### src/rtl/muldiv_pkg.sv
// Shared types and helpers for the iterative multiply/divide unit.
// Op encodings, FSM state encoding and the iteration counter width helper.
package muldiv_pkg;

    localparam int unsigned MD_WIDTH = 16;

    typedef enum logic [1:0] {
        OP_MULU = 2'b00,
        OP_DIVU = 2'b01,
        OP_MULS = 2'b10,
        OP_DIVS = 2'b11
    } op_e;

    typedef enum logic [1:0] {
        S_IDLE  = 2'b00,
        S_RUN   = 2'b01,
        S_FIXUP = 2'b10,
        S_DONE  = 2'b11
    } state_e;

    // Iteration counter width: $clog2(WIDTH), never narrower than one bit.
    function automatic int unsigned cnt_width(input int unsigned w);
        return (w > 1) ? $clog2(w) : 1;
    endfunction

endpackage

### src/rtl/muldiv_step.sv
// One combinational iteration: shift-add multiply or restoring-divide step.
// The accumulator holds {upper, lower}; lower is the multiplier or the dividend/quotient.
module muldiv_step
    import muldiv_pkg::*;
#(
    parameter int unsigned WIDTH = MD_WIDTH
) (
    input  logic                 is_div_i,
    input  logic [2*WIDTH-1:0]   acc_i,
    input  logic [WIDTH-1:0]     opnd_i,
    output logic [2*WIDTH-1:0]   acc_o
);

    logic [WIDTH:0]   sum_c;
    logic [WIDTH:0]   top_c;
    logic [WIDTH+1:0] diff_c;

    always_comb begin
        // Multiply: add multiplicand when the low multiplier bit is set, carry kept in bit WIDTH.
        sum_c  = {1'b0, acc_i[2*WIDTH-1:WIDTH]}
               + (acc_i[0] ? {1'b0, opnd_i} : {(WIDTH+1){1'b0}});
        // Divide: shifted partial remainder needs WIDTH+1 bits, subtract one wider for the borrow.
        top_c  = acc_i[2*WIDTH-1:WIDTH-1];
        diff_c = {1'b0, top_c} - {2'b00, opnd_i};
        acc_o  = {sum_c, acc_i[WIDTH-1:1]};
        if (is_div_i) begin
            if (diff_c[WIDTH+1]) begin
                acc_o = {top_c[WIDTH-1:0], acc_i[WIDTH-2:0], 1'b0};
            end else begin
                acc_o = {diff_c[WIDTH-1:0], acc_i[WIDTH-2:0], 1'b1};
            end
        end
    end

endmodule

### src/rtl/mul_div_unit.sv
// Iterative WIDTH-bit multiply/divide unit with start/busy/done handshake.
// Define MULDIV_SIGNED_EN to add signed ops (op[1]) and the FIXUP sign-correction cycle.
module mul_div_unit
    import muldiv_pkg::*;
#(
    parameter int unsigned WIDTH = MD_WIDTH
) (
    input  logic              clk,
    input  logic              reset,
    input  logic              start,
    input  logic [1:0]        op,
    input  logic [WIDTH-1:0]  a,
    input  logic [WIDTH-1:0]  b,
    input  logic              flush,
    output logic              busy,
    output logic              done,
    output logic [WIDTH-1:0]  hi,
    output logic [WIDTH-1:0]  lo,
    output logic              div_by_zero
);

    localparam int unsigned       CNT_W = cnt_width(WIDTH);
    localparam int unsigned       ACC_W = 2 * WIDTH;
    localparam logic [CNT_W-1:0]  LAST  = CNT_W'(WIDTH - 1);

    state_e              state_q;
    logic [CNT_W-1:0]    cnt_q;
    logic [ACC_W-1:0]    acc_q;
    logic [ACC_W-1:0]    acc_d;
    logic [WIDTH-1:0]    opnd_q;
    logic                is_div_q;
    logic [WIDTH-1:0]    hi_q;
    logic [WIDTH-1:0]    lo_q;
    logic                busy_q;
    logic                done_q;
    logic                dbz_q;
`ifdef MULDIV_SIGNED_EN
    logic                signed_q;
    logic                neg_res_q;
    logic                neg_rem_q;
    logic                a_neg_c;
    logic                b_neg_c;
`endif

    logic                is_div_c;
    logic [WIDTH-1:0]    a_mag_c;
    logic [WIDTH-1:0]    b_mag_c;

    // Operand conditioning at launch: magnitudes for signed ops, raw values otherwise.
    always_comb begin
        is_div_c = (op_e'(op) == OP_DIVU) || (op_e'(op) == OP_DIVS);
`ifdef MULDIV_SIGNED_EN
        a_neg_c  = op[1] & a[WIDTH-1];
        b_neg_c  = op[1] & b[WIDTH-1];
        a_mag_c  = a_neg_c ? (~a + WIDTH'(1)) : a;
        b_mag_c  = b_neg_c ? (~b + WIDTH'(1)) : b;
`else
        a_mag_c  = a;
        b_mag_c  = b;
`endif
    end

    muldiv_step #(.WIDTH(WIDTH)) u_step (
        .is_div_i (is_div_q),
        .acc_i    (acc_q),
        .opnd_i   (opnd_q),
        .acc_o    (acc_d)
    );

    always_ff @(posedge clk or posedge reset) begin
        if (reset) begin
            state_q   <= S_IDLE;
            cnt_q     <= '0;
            acc_q     <= '0;
            opnd_q    <= '0;
            is_div_q  <= 1'b0;
            hi_q      <= '0;
            lo_q      <= '0;
            busy_q    <= 1'b0;
            done_q    <= 1'b0;
            dbz_q     <= 1'b0;
`ifdef MULDIV_SIGNED_EN
            signed_q  <= 1'b0;
            neg_res_q <= 1'b0;
            neg_rem_q <= 1'b0;
`endif
        end else if (flush) begin
            state_q <= S_IDLE;
            busy_q  <= 1'b0;
            done_q  <= 1'b0;
        end else begin
            done_q <= 1'b0;
            case (state_q)
                S_IDLE, S_DONE: begin
                    state_q <= S_IDLE;
                    busy_q  <= 1'b0;
                    if (start) begin
                        dbz_q    <= 1'b0;
                        is_div_q <= is_div_c;
                        cnt_q    <= '0;
                        opnd_q   <= is_div_c ? b_mag_c : a_mag_c;
                        acc_q    <= {{WIDTH{1'b0}}, (is_div_c ? a_mag_c : b_mag_c)};
`ifdef MULDIV_SIGNED_EN
                        signed_q  <= op[1];
                        neg_res_q <= a_neg_c ^ b_neg_c;
                        neg_rem_q <= a_neg_c;
`endif
                        // Divide by zero bypasses the iteration entirely.
                        if (is_div_c && (b == '0)) begin
                            state_q <= S_DONE;
                            done_q  <= 1'b1;
                            dbz_q   <= 1'b1;
                            lo_q    <= '1;
                            hi_q    <= a;
                        end else begin
                            state_q <= S_RUN;
                            busy_q  <= 1'b1;
                        end
                    end
                end
                S_RUN: begin
                    acc_q <= acc_d;
                    cnt_q <= cnt_q + CNT_W'(1);
                    if (cnt_q == LAST) begin
                        cnt_q <= '0;
`ifdef MULDIV_SIGNED_EN
                        if (signed_q) begin
                            state_q <= S_FIXUP;
                        end else
`endif
                        begin
                            state_q      <= S_DONE;
                            busy_q       <= 1'b0;
                            done_q       <= 1'b1;
                            {hi_q, lo_q} <= acc_d;
                        end
                    end
                end
`ifdef MULDIV_SIGNED_EN
                S_FIXUP: begin
                    state_q <= S_DONE;
                    busy_q  <= 1'b0;
                    done_q  <= 1'b1;
                    // Quotient/product take sign(a)^sign(b); remainder follows the dividend.
                    if (is_div_q) begin
                        lo_q <= neg_res_q ? (~acc_q[WIDTH-1:0] + WIDTH'(1)) : acc_q[WIDTH-1:0];
                        hi_q <= neg_rem_q ? (~acc_q[ACC_W-1:WIDTH] + WIDTH'(1))
                                          : acc_q[ACC_W-1:WIDTH];
                    end else begin
                        {hi_q, lo_q} <= neg_res_q ? (~acc_q + ACC_W'(1)) : acc_q;
                    end
                end
`endif
                default: begin
                    state_q <= S_IDLE;
                    busy_q  <= 1'b0;
                end
            endcase
        end
    end

    assign busy        = busy_q;
    assign done        = done_q;
    assign hi          = hi_q;
    assign lo          = lo_q;
    assign div_by_zero = dbz_q;

endmodule

### config.mk
export PLATFORM = asap7
export DESIGN_NAME = mul_div_unit
export DESIGN_NICKNAME = d
export VERILOG_FILES = /design/src/rtl/muldiv_pkg.sv /design/src/rtl/muldiv_step.sv /design/src/rtl/mul_div_unit.sv
export SDC_FILE = /design/constraint.sdc
export NUM_CORES = 1
export LEC_CHECK = 0
export BUFFER_PORTS_ARGS = -buffer_cell BUFx2_ASAP7_75t_R
export CAP_MARGIN = 20
export CORE_UTILIZATION = 30
export CORNER = TC
export CTS_CLUSTER_SIZE = 24
export DETAILED_ROUTE_END_ITERATION = 7
export REMOVE_ABC_BUFFERS = 1
export SLEW_MARGIN = 20
export SYNTH_ARGS = -nofsm -noshare
export SYNTH_HDL_FRONTEND = slang
export SYNTH_SLANG_ARGS = --single-unit
### constraint.sdc
# times in ps, capacitances in fF
create_clock -name clk -period 572 [get_ports clk]
set_clock_uncertainty 5 [all_clocks]
set_input_delay 57.2 -clock clk [delete_from_list [all_inputs] [get_ports clk]]
set_output_delay 57.2 -clock clk [all_outputs]
set_load 1 [all_outputs]
==> flow_metrics.env, run 1 <==
export IMPL_status="complete, no violations"
export IMPL_finalWirelength_um=2880
export IMPL_layoutNonFillerInstCount=1162
export IMPL_min_period_ps=492
export IMPL_synth_ff_type="DFFASRHQNx1"
export IMPL_min_path_cells=3
export IMPL_hold_class="in2reg"
export IMPL_vias=9029
export IMPL_rows=72
export IMPL_antennaDiodeCount=0
export IMPL_path_clk_slew_ps=28
export IMPL_clock_latency_ps=69
export IMPL_critPathMaxStageDelay_ps=89
export IMPL_cts_resized=0
export IMPL_cts_made_buffers=9
export IMPL_min_period_over_period_pct=86.0
export IMPL_overflow=0
export IMPL_grt_max_degree=56
export IMPL_leakagePower_uw=0.0911
export IMPL_cp_common_cell="OR3x1"
export IMPL_track_usage_pct=7.30
export IMPL_setup_violations_final=0
export IMPL_grt_pass1_vias=8079
export IMPL_drt_vias_per_instance=7.77
export IMPL_drive_gt1_share_pct=33.3
export IMPL_ff2ff_path_depth=11
export IMPL_synth_distinct_cells=51
export IMPL_max_slew_margin_pct=38.1
export IMPL_worst_setup_path_type="reg2reg"
export IMPL_tightest_slew_ps=198
export IMPL_r2r_start="acc_q[16]"
export IMPL_netlist_instances=890
export IMPL_r2r_slack_ps=80
export IMPL_crit_chain="OR3x1 > FAx1 > INVx1 > OR3x1 > AO31x2 > OA211x2 > OAI21x1 > AO21x1 > AND4x1 > OR3x1 > OA211x2"
export IMPL_die_h_um=21.7
export IMPL_slowest_stage="DFFASRHQNx1"
export IMPL_setup_tns_ps=0
export IMPL_worst_setup_path_end_kind="flop"
export IMPL_core_um2=381
export IMPL_synth_warnings=1
export IMPL_hold_end="div_by_zero"
export IMPL_dpl_cell_count=1148
export IMPL_die_x_um=21.7
export IMPL_dp_hpwl_um=2120
export IMPL_slew_violations=0
export IMPL_drcViolationCount=0
export IMPL_cts_path_max_buffers=2
export IMPL_fmax_mhz=2030
export IMPL_dieArea_um2=470
export IMPL_tritoncts="done"
export IMPL_hp_start="start"
export IMPL_wl_per_cell_um=2.48
export IMPL_cts_root_buf="BUFx4"
export IMPL_cp_required_ps=619
export IMPL_ir_drop_mv=2.13
export IMPL_r2r_end="hi[15]"
export IMPL_first_pass_iters=4
export IMPL_cts_sinks=90
export IMPL_rsz0062_at_grt="no"
export IMPL_ys_seq_area_share_pct=29.4
export IMPL_cts_setup_buffers=0
export IMPL_nets=1055
export IMPL_syn_area_per_cell_um2=0.130
export IMPL_cp_max_fo=7
export IMPL_ys_async_sr_fraction_pct=100
export IMPL_hold_buffers=0
export IMPL_io_buffer_count=71
export IMPL_crit_arrival_ps=539
export IMPL_gp_congestion=0.571
export IMPL_final_area_um2=127
export IMPL_final_hold_viol_count=0
export IMPL_path_delay_family="compound AO/OA/AOI/OAI gates"
export IMPL_syn_area_um2=116
export IMPL_antenna_left=0
export IMPL_initial_utilization_pct=30.5
export IMPL_htreeDepth=3
export IMPL_ys_seq_elements=90
export IMPL_start_kind="flop"
export IMPL_syn_to_final_growth_pct=9.66
export IMPL_max_cap_viol_count=0
export IMPL_power_per_cell_area_mw_per_mm2=11800
export IMPL_cp_num_buf_inv=1
export IMPL_grt_pass1_wl_um=4400
export IMPL_drt_iter0_markers=275
export IMPL_io_pins=73
export IMPL_post_dp_cell_area_um2=126
[placed cells by master (no fill, tap or decap), types with 6 or more instances in the layout]
| cell type | netlist | routed |
|---|---|---|
| NOR2x1 | 27 | 27 |
| XNOR2x2 | 45 | 45 |
| DFFASRHQNx1 | 90 | 90 |
| AO21x1 | 57 | 57 |
| AO31x2 | 6 | 6 |
| NAND2x1 | 69 | 69 |
| AND4x1 | 7 | 7 |
| AO22x1 | 10 | 10 |
| OAI21x1 | 30 | 30 |
| AOI211x1 | 8 | 8 |
| BUFx3 | 11 | 16 |
| OA21x2 | 25 | 25 |
| OA211x2 | 53 | 53 |
| AO32x1 | 10 | 10 |
| AND2x2 | 39 | 39 |
| OR2x2 | 16 | 16 |
| BUFx2 | 46 | 73 |
| AO221x1 | 17 | 17 |
| OR3x1 | 29 | 29 |
| OR4x1 | 13 | 13 |
| INVx1 | 97 | 96 |
| OA31x2 | 7 | 7 |
| AND3x1 | 53 | 53 |
| XOR2x2 | 11 | 11 |
| AOI21x1 | 40 | 40 |
| MAJx2 | 13 | 13 |
| TIEHIx1 | 1 | 90 |
| BUFx4 | 0 | 9 |
| NAND3x1 | 6 | 6 |
[metrics by stage]
step / power, uW / hold slack, ps / setup WS [ps] / utilization [%]
detailed placement: 1400 / 53.5 / 89.9 / 33.0
global route: 1560 / 9.20 / 68.8 / 33.4
floorplan: 1230 / 50.2 / -95.0 / -
global placement: 1400 / 52.9 / 91.5 / 33.0
finish: 1510 / 15.3 / 80.3 / 33.4
CTS: 1510 / 10.2 / 84.3 / 33.4
[power by group]
part	leakage, uW	internal [uW]	switching, uW	total, uW
sequential	0.0160	286	123	408
combinational	0.0734	495	498	994
clock	0.00165	39.4	64.1	104
total	0.0911	820	685	1510
[cell families after synthesis]
family                   count (synthesis)  synth area share, %
AO/OA/AOI/OAI                          286                 30.1
AND/OR/NAND/NOR                        273                 21.8
buffers and inverters                  165                 8.49
flip-flops                              90                 29.4
XOR/XNOR                                60                 8.34
adder cells (fa/ha/maj)                 15                 1.82
other                                    1               0.0377
[cells in the mapped netlist (11+ instances only)]
| cell type | n | area share (%) |
|---|---|---|
| INVx1 | 97 | 3.7 |
| DFFASRHQNx1 | 90 | 29 |
| NAND2x1 | 69 | 5.2 |
| AO21x1 | 57 | 4.3 |
| AND3x1 | 53 | 4.0 |
| OA211x2 | 53 | 5.3 |
| BUFx2 | 46 | 2.9 |
| XNOR2x2 | 45 | 6.2 |
| AOI21x1 | 40 | 4.0 |
| AND2x2 | 39 | 2.9 |
| OAI21x1 | 30 | 3.0 |
| OR3x1 | 29 | 2.2 |
| NOR2x1 | 27 | 2.0 |
| OA21x2 | 25 | 2.2 |
| AO221x1 | 17 | 2.1 |
| OR2x2 | 16 | 1.2 |
| MAJx2 | 13 | 1.5 |
| OR4x1 | 13 | 1.1 |
| BUFx3 | 11 | 0.83 |
| XOR2x2 | 11 | 1.5 |
[worst register-to-register path, stage delays in order, from the launching register on]
cell and delay, ps:
DFFASRHQNx1 89, OR3x1 48, FAx1 42, INVx1 40, OR3x1 42, AO31x2 22
OA211x2 43, OAI21x1 32, AO21x1 30, AND4x1 37, OR3x1 18, OA211x2 26
[worst max-delay path by stage]
stage                          start        end  slack (ps)  cells past startpoint
after floorplan           state_q[1]      hi[2]         -95                      8
after global placement     acc_q[16]  acc_q[31]          91                     11
after detailed placement   acc_q[16]     hi[15]          90                     11
after CTS                  acc_q[16]     hi[15]          84                     11
after global routing       acc_q[16]     hi[15]          69                     11
final                      acc_q[16]     hi[15]          80                     11
[state kept, by name (all words and copies together), names as in the netlist]
name	count
cnt_q	4
state_q	2
hi	16
busy	1
acc_q	32
opnd_q	16
div_by_zero	1
lo	16
is_div_q	1
done	1
[per-layer routing]
layer / global-route usage, % / part of all wire (%) / wire [um]
M6: 0 / 0 / 0
M3: 15.2 / 51 / 1460
M7: 0 / 0 / 0
M2: 16.9 / 39 / 1120
M5: 1.69 / 2.2 / 63
M4: 1.49 / 8.4 / 242
[cell type report]
cell class,instances,area [um^2]
clock buffers,12,1.24
fillers,1800,254
inverters,99,4.40
multi-input cells,634,72.1
repair buffers,91,7.16
tie cells,90,3.94
flip-flops and latches,90,34.1
clock inverters,2,0.175
well taps,144,4.20
Note: power is estimated with default switching activity, not from simulation.
==> run 2, diff against run 1 <==
==> constraint.sdc (replaced) <==
# times in ps, capacitances in fF
create_clock -name clk -period 430 [get_ports clk]
set_clock_uncertainty 5 [all_clocks]
set_input_delay 43 -clock clk [delete_from_list [all_inputs] [get_ports clk]]
set_output_delay 43 -clock clk [all_outputs]
set_load 1 [all_outputs]
==> run 2 against run 1 <==
  * The run now ends with negative setup slack unresolved
  * Critical path depth unchanged
  * Routed wire length up 4.2%
  * Die area is the same
  * Highest routed layer unchanged
  * Combinational power is 52% higher
  * First-iteration DRC count decreased by 1.1%
  * Utilization grew 1.7 points
  * Total power rose by 43%
==> flow_metrics.env, run 2 (synthesis results as in run 1) <==
export IMPL_critPathMaxStageDelay_ps=69
export IMPL_clock_latency_ps=71
export IMPL_seqCellArea_um2=34.1
export IMPL_tightest_slew_ps=194
export IMPL_min_period_over_period_pct=101
export IMPL_htreeDepth=3
export IMPL_gp_congestion=0.574
export IMPL_dp_hpwl_um=2290
export IMPL_largest_reg_flops=32
export IMPL_cts_made_buffers=9
export IMPL_p_sw_uw=956
export IMPL_rows=72
export IMPL_holdWs_ps=5.34
export IMPL_setup_violations_final=4
export IMPL_cts_sinks=90
export IMPL_route_m3_wl_um=1550
export IMPL_max_cap_viol_count=0
export IMPL_antenna_left=0
export IMPL_track_usage_pct=7.62
export IMPL_antennaDiodeCount=0
export IMPL_worst_setup_path_type="reg2reg"
export IMPL_slowest_stage="DFFASRHQNx1"
export IMPL_status="complete, but fails checks"
export IMPL_drt_m2_wl_um=1180
export IMPL_ff2ff_path_depth=11
export IMPL_start_kind="flop"
export IMPL_dp_slack_ps=-18.1
export IMPL_nets=1119
export IMPL_top_register="acc_q"
export IMPL_pwr_share_clk_pct=7.3
export IMPL_hold_class="in2reg"
export IMPL_tritoncts="done"
export IMPL_cp_max_fo=5
export IMPL_dieArea_um2=470
export IMPL_layout_commonest_cell="INVx1"
export IMPL_die_x_um=21.7
export IMPL_slew_violations=0
export IMPL_min_path_cells=3
export IMPL_grt_pass1_vias=8333
export IMPL_cp_required_ps=478
export IMPL_cts_path_max_buffers=2
export IMPL_rsz0062_at_grt="yes"
export IMPL_crit_arrival_ps=483
export IMPL_power_share_sequential_pct=22.5
export IMPL_die_h_um=21.7
export IMPL_violations="negative setup slack"
export IMPL_core_um2=381
export IMPL_fillers=1826
export IMPL_power_per_cell_area_mw_per_mm2=16100
export IMPL_vias=9243
export IMPL_grt_pass1_wl_um=4560
export IMPL_drt_vias_per_instance=7.53
export IMPL_initial_utilization_pct=30.5
export IMPL_path_clk_slew_ps=29
export IMPL_multiInputGateArea_um2=72.3
export IMPL_fmax_mhz=2300
export IMPL_p_int_uw=1200
export IMPL_cp_common_cell="OR3x1"
export IMPL_m4WireLength_um=204
export IMPL_io_buffer_count=71
export IMPL_finalWirelength_um=3010
export IMPL_overflow=0
export IMPL_io_pins=73
export IMPL_min_period_ps=435
export IMPL_syn_to_final_growth_pct=15.2
export IMPL_cts_root_buf="BUFx4"
export IMPL_leakagePower_uw=0.101
export IMPL_drcViolationCount=0
export IMPL_max_slew_margin_pct=39.2
export IMPL_worst_setup_path_end_kind="flop"
export IMPL_final_cell_mix="INVx1 (94), DFFASRHQNx1 (90), TIEHIx1 (90)"
export IMPL_pwr_share_comb_pct=70.2
export IMPL_post_dp_cell_area_um2=131
export IMPL_final_area_um2=134
export IMPL_p_sw_share_pct=44.3
export IMPL_final_hold_viol_count=0
export IMPL_drive_gt1_share_pct=37.9
export IMPL_wl_per_cell_um=2.45
export IMPL_power_total_uw=2150
export IMPL_drt_iter0_markers=272
export IMPL_ir_drop_mv=3.21
export IMPL_setup_ws_ps=-5.10
export IMPL_grt_max_degree=62
export IMPL_crit_chain="OR3x1 > FAx1 > INVx2 > OR3x1 > AO31x2 > OA211x2 > OAI21x1 > AO21x1 > AND4x1 > OR3x1 > OA211x2"
export IMPL_first_pass_iters=4
==> run 2: final timing paths <==
| check | start | endpoint | slack [ps] |
|---|---|---|---|
| max in group asynchronous | reset | hi[3] | 290 |
| min | start | div_by_zero | 5 |
| max | acc_q[0] | hi[15] | -5 |
| min in group asynchronous | reset | done | 15 |
| min reg2reg | lo[11] | lo[11] | 52 |
| max reg2reg | acc_q[0] | hi[15] | -5 |
==> run 2: area by class of cell <==
class / instances / area share [%]
Clock buffer: 12 / 1.03
Clock inverter: 4 / 0.305
Inverter: 99 / 3.32
Multi-Input combinational cell: 634 / 54.1
Sequential cell: 90 / 25.5
Tap cell: 144 / 3.14
Tie cell: 90 / 2.94
Timing Repair Buffer: 155 / 9.70
==> run 2: power groups by stage <==
stage / clock network (uW) / registers (uW) / logic [uW]
finish: 157 / 485 / 1510
global route: 168 / 492 / 1570
CTS: 161 / 485 / 1490
detailed placement: 0 / 492 / 1480
global placement: 0 / 492 / 1480
floorplan: 0 / 561 / 1080
==> run 2: repair_timing <==
item                                    CTS  global route
setup buffers                             3             5
pin swaps                                 6            18
endpoints found under the setup margin   14            21
hold endpoints to repair                 29             0
hold buffers                              2             0
resized for setup                         2            10
==> run 2: worst max-delay path: cells and delay by family (launching register included) <==
family,cells,cell delay [ps]
DFF,1,69
buffers and inverters,1,26
adders and majority gates,1,39
AOI/OAI and AO/OA,5,144
and+or+nand+nor,4,133
==> run 2: routing by layer <==
layer	share of wire [%]	vias to the layer above	track usage, %
M1	-	3407	-
M2	39	5308	17.3
M3	52	462	16.2
M4	6.8	66	1.38
M5	2.5	0	1.94
M6	0	0	0
M7	0	-	0
==> run 2: stage by stage <==
step	setup TNS (ps)	util (%)	cells
3_3_place_gp	-78.3	34.3	1202
5_1_grt	-113	35.1	1228
4_1_cts	-58.9	34.9	1223
3_5_place_dp	-122	34.3	1202
2_1_floorplan	-8280	-	913
6_report	-12.9	35.1	1228
==> run 3, diff against run 2 <==
--- a/config.mk
+++ b/config.mk
@@ -11,6 +11,7 @@
 export CORNER = TC
 export CTS_CLUSTER_SIZE = 24
 export DETAILED_ROUTE_END_ITERATION = 7
+export RECOVER_POWER = 50
 export REMOVE_ABC_BUFFERS = 1
 export SLEW_MARGIN = 20
 export SYNTH_ARGS = -nofsm -noshare
==> run 3 against run 2 <==
  * The run still ends with negative setup slack unresolved
  * Critical path depth unchanged
  * Final cell count unchanged
  * Total power about the same
  * Register-to-register slack about the same
  * Design area about the same
  * Sequential power about the same
  * Die area unchanged
  * Worst hold slack about the same
  * Clock power about the same
  * Setup slack about the same
  * Clock-buffer cell count unchanged
  * Via count about the same
==> flow_metrics.env, run 3 (synthesis results as in run 1) <==
export IMPL_start_kind="flop"
export IMPL_setup_violations_final=4
export IMPL_top_register="acc_q"
export IMPL_wl_per_cell_um=2.45
export IMPL_leakagePower_uw=0.101
export IMPL_power_share_sequential_pct=22.5
export IMPL_drt_vias_per_instance=7.53
export IMPL_pwr_share_clk_pct=7.3
export IMPL_cts_root_buf="BUFx4"
export IMPL_htreeDepth=3
export IMPL_vias=9244
export IMPL_slew_violations=0
export IMPL_layout_commonest_cell="INVx1"
export IMPL_final_cell_mix="INVx1 (95), DFFASRHQNx1 (90), TIEHIx1 (90)"
export IMPL_antenna_left=0
export IMPL_max_slew_margin_pct=3.46
export IMPL_rows=72
export IMPL_hold_class="in2reg"
export IMPL_ir_drop_mv=3.21
export IMPL_cp_max_fo=5
export IMPL_fillers=1827
export IMPL_largest_reg_flops=32
export IMPL_nets=1119
export IMPL_cts_path_max_buffers=2
export IMPL_power_per_cell_area_mw_per_mm2=16100
export IMPL_min_period_ps=435
export IMPL_worst_setup_path_end_kind="flop"
export IMPL_crit_arrival_ps=483
export IMPL_cp_required_ps=478
export IMPL_setup_ws_ps=-5.10
export IMPL_post_dp_cell_area_um2=131
export IMPL_die_x_um=21.7
export IMPL_dp_hpwl_um=2290
export IMPL_gp_congestion=0.574
export IMPL_m4WireLength_um=204
export IMPL_seqCellArea_um2=34.1
export IMPL_final_area_um2=134
export IMPL_core_um2=381
export IMPL_pwr_share_comb_pct=70.2
export IMPL_dieArea_um2=470
export IMPL_first_pass_iters=4
export IMPL_status="complete, but fails checks"
export IMPL_route_m3_wl_um=1550
export IMPL_cts_made_buffers=9
export IMPL_overflow=0
export IMPL_tritoncts="done"
export IMPL_cts_sinks=90
export IMPL_io_buffer_count=71
export IMPL_max_cap_viol_count=0
export IMPL_p_sw_share_pct=44.3
export IMPL_worst_setup_path_type="reg2reg"
export IMPL_syn_to_final_growth_pct=15.1
export IMPL_multiInputGateArea_um2=72.3
export IMPL_drt_m2_wl_um=1180
export IMPL_final_hold_viol_count=0
export IMPL_grt_pass1_vias=8333
export IMPL_fmax_mhz=2300
export IMPL_p_sw_uw=956
export IMPL_drt_iter0_markers=272
export IMPL_antennaDiodeCount=0
export IMPL_initial_utilization_pct=30.5
export IMPL_grt_pass1_wl_um=4560
export IMPL_drcViolationCount=0
export IMPL_path_clk_slew_ps=29
export IMPL_power_total_uw=2150
export IMPL_finalWirelength_um=3010
export IMPL_min_period_over_period_pct=101
export IMPL_p_int_uw=1200
export IMPL_io_pins=73
export IMPL_drive_gt1_share_pct=37.8
export IMPL_rsz0062_at_grt="yes"
export IMPL_die_h_um=21.7
export IMPL_tightest_slew_ps=309
export IMPL_violations="negative setup slack"
export IMPL_grt_max_degree=62
export IMPL_track_usage_pct=7.62
export IMPL_clock_latency_ps=71
[run 3: area by class of cell]
class | instances | area share (%)
clock buffers | 12 | 1.03
clock inverters | 4 | 0.306
inverters | 99 | 3.30
multi-input cells | 634 | 54.1
flip-flops and latches | 90 | 25.5
well taps | 144 | 3.14
tie cells | 90 | 2.95
repair buffers | 155 | 9.65
[run 3: what timing repair did]
action	4_1_cts	5_1_grt
endpoints found under the setup margin	14	21
hold buffers	2	0
hold endpoints to repair	29	0
setup buffers	3	5
resized for setup	2	10
cloned	0	0
pin swaps	6	18
[run 3: power by group through the flow]
stage / logic (uW) / registers [uW] / clock network (uW)
after floorplan: 1080 / 561 / 0
after global placement: 1480 / 492 / 0
after detailed placement: 1480 / 492 / 0
after CTS: 1490 / 485 / 161
after global routing: 1570 / 493 / 168
final: 1510 / 486 / 157
[run 3: path summary, 6_finish.rpt]
check                              start          end  slack (ps)  depth (start not counted)
worst max register to register  acc_q[0]       hi[15]          -5                         11
worst max-delay path            acc_q[0]       hi[15]          -5                         11
min in group asynchronous          reset       lo[12]          62                          4
worst min register to register    lo[11]       lo[11]          52                          1
worst min-delay path               start  div_by_zero           5                          3
max in group asynchronous          reset        hi[3]         134                          5
[run 3: metrics by stage]
| stage | worst slack, ps | setup TNS [ps] | utilization (%) | hold slack (ps) | std cells |
|---|---|---|---|---|---|
| after floorplan | -237 | -8280 | - | 50.2 | 913 |
| after global placement | -13.3 | -78.3 | 34.3 | 52.9 | 1202 |
| after detailed placement | -18.1 | -122 | 34.3 | 53.5 | 1202 |
| after CTS | -11.6 | -58.9 | 34.9 | 1.65 | 1223 |
| after global routing | -15.4 | -113 | 35.1 | 0.913 | 1228 |
| final | -5.10 | -12.9 | 35.1 | 5.34 | 1228 |
[run 3: routing by layer]
| layer | share of wire, % | global-route usage [%] |
|---|---|---|
| M2 | 39 | 17.3 |
| M3 | 52 | 16.2 |
| M4 | 6.8 | 1.38 |
| M5 | 2.5 | 1.94 |
| M6 | 0 | 0 |
| M7 | 0 | 0 |
[run 3: worst max-delay path, stage by stage, from the launching register on]
cell,delay [ps]
DFFASRHQNx1,69
OR3x1,42
FAx1,39
INVx2,26
OR3x1,39
AO31x2,22
OA211x2,40
OAI21x1,27
AO21x1,30
AND4x1,34
OR3x1,17
OA211x2,25
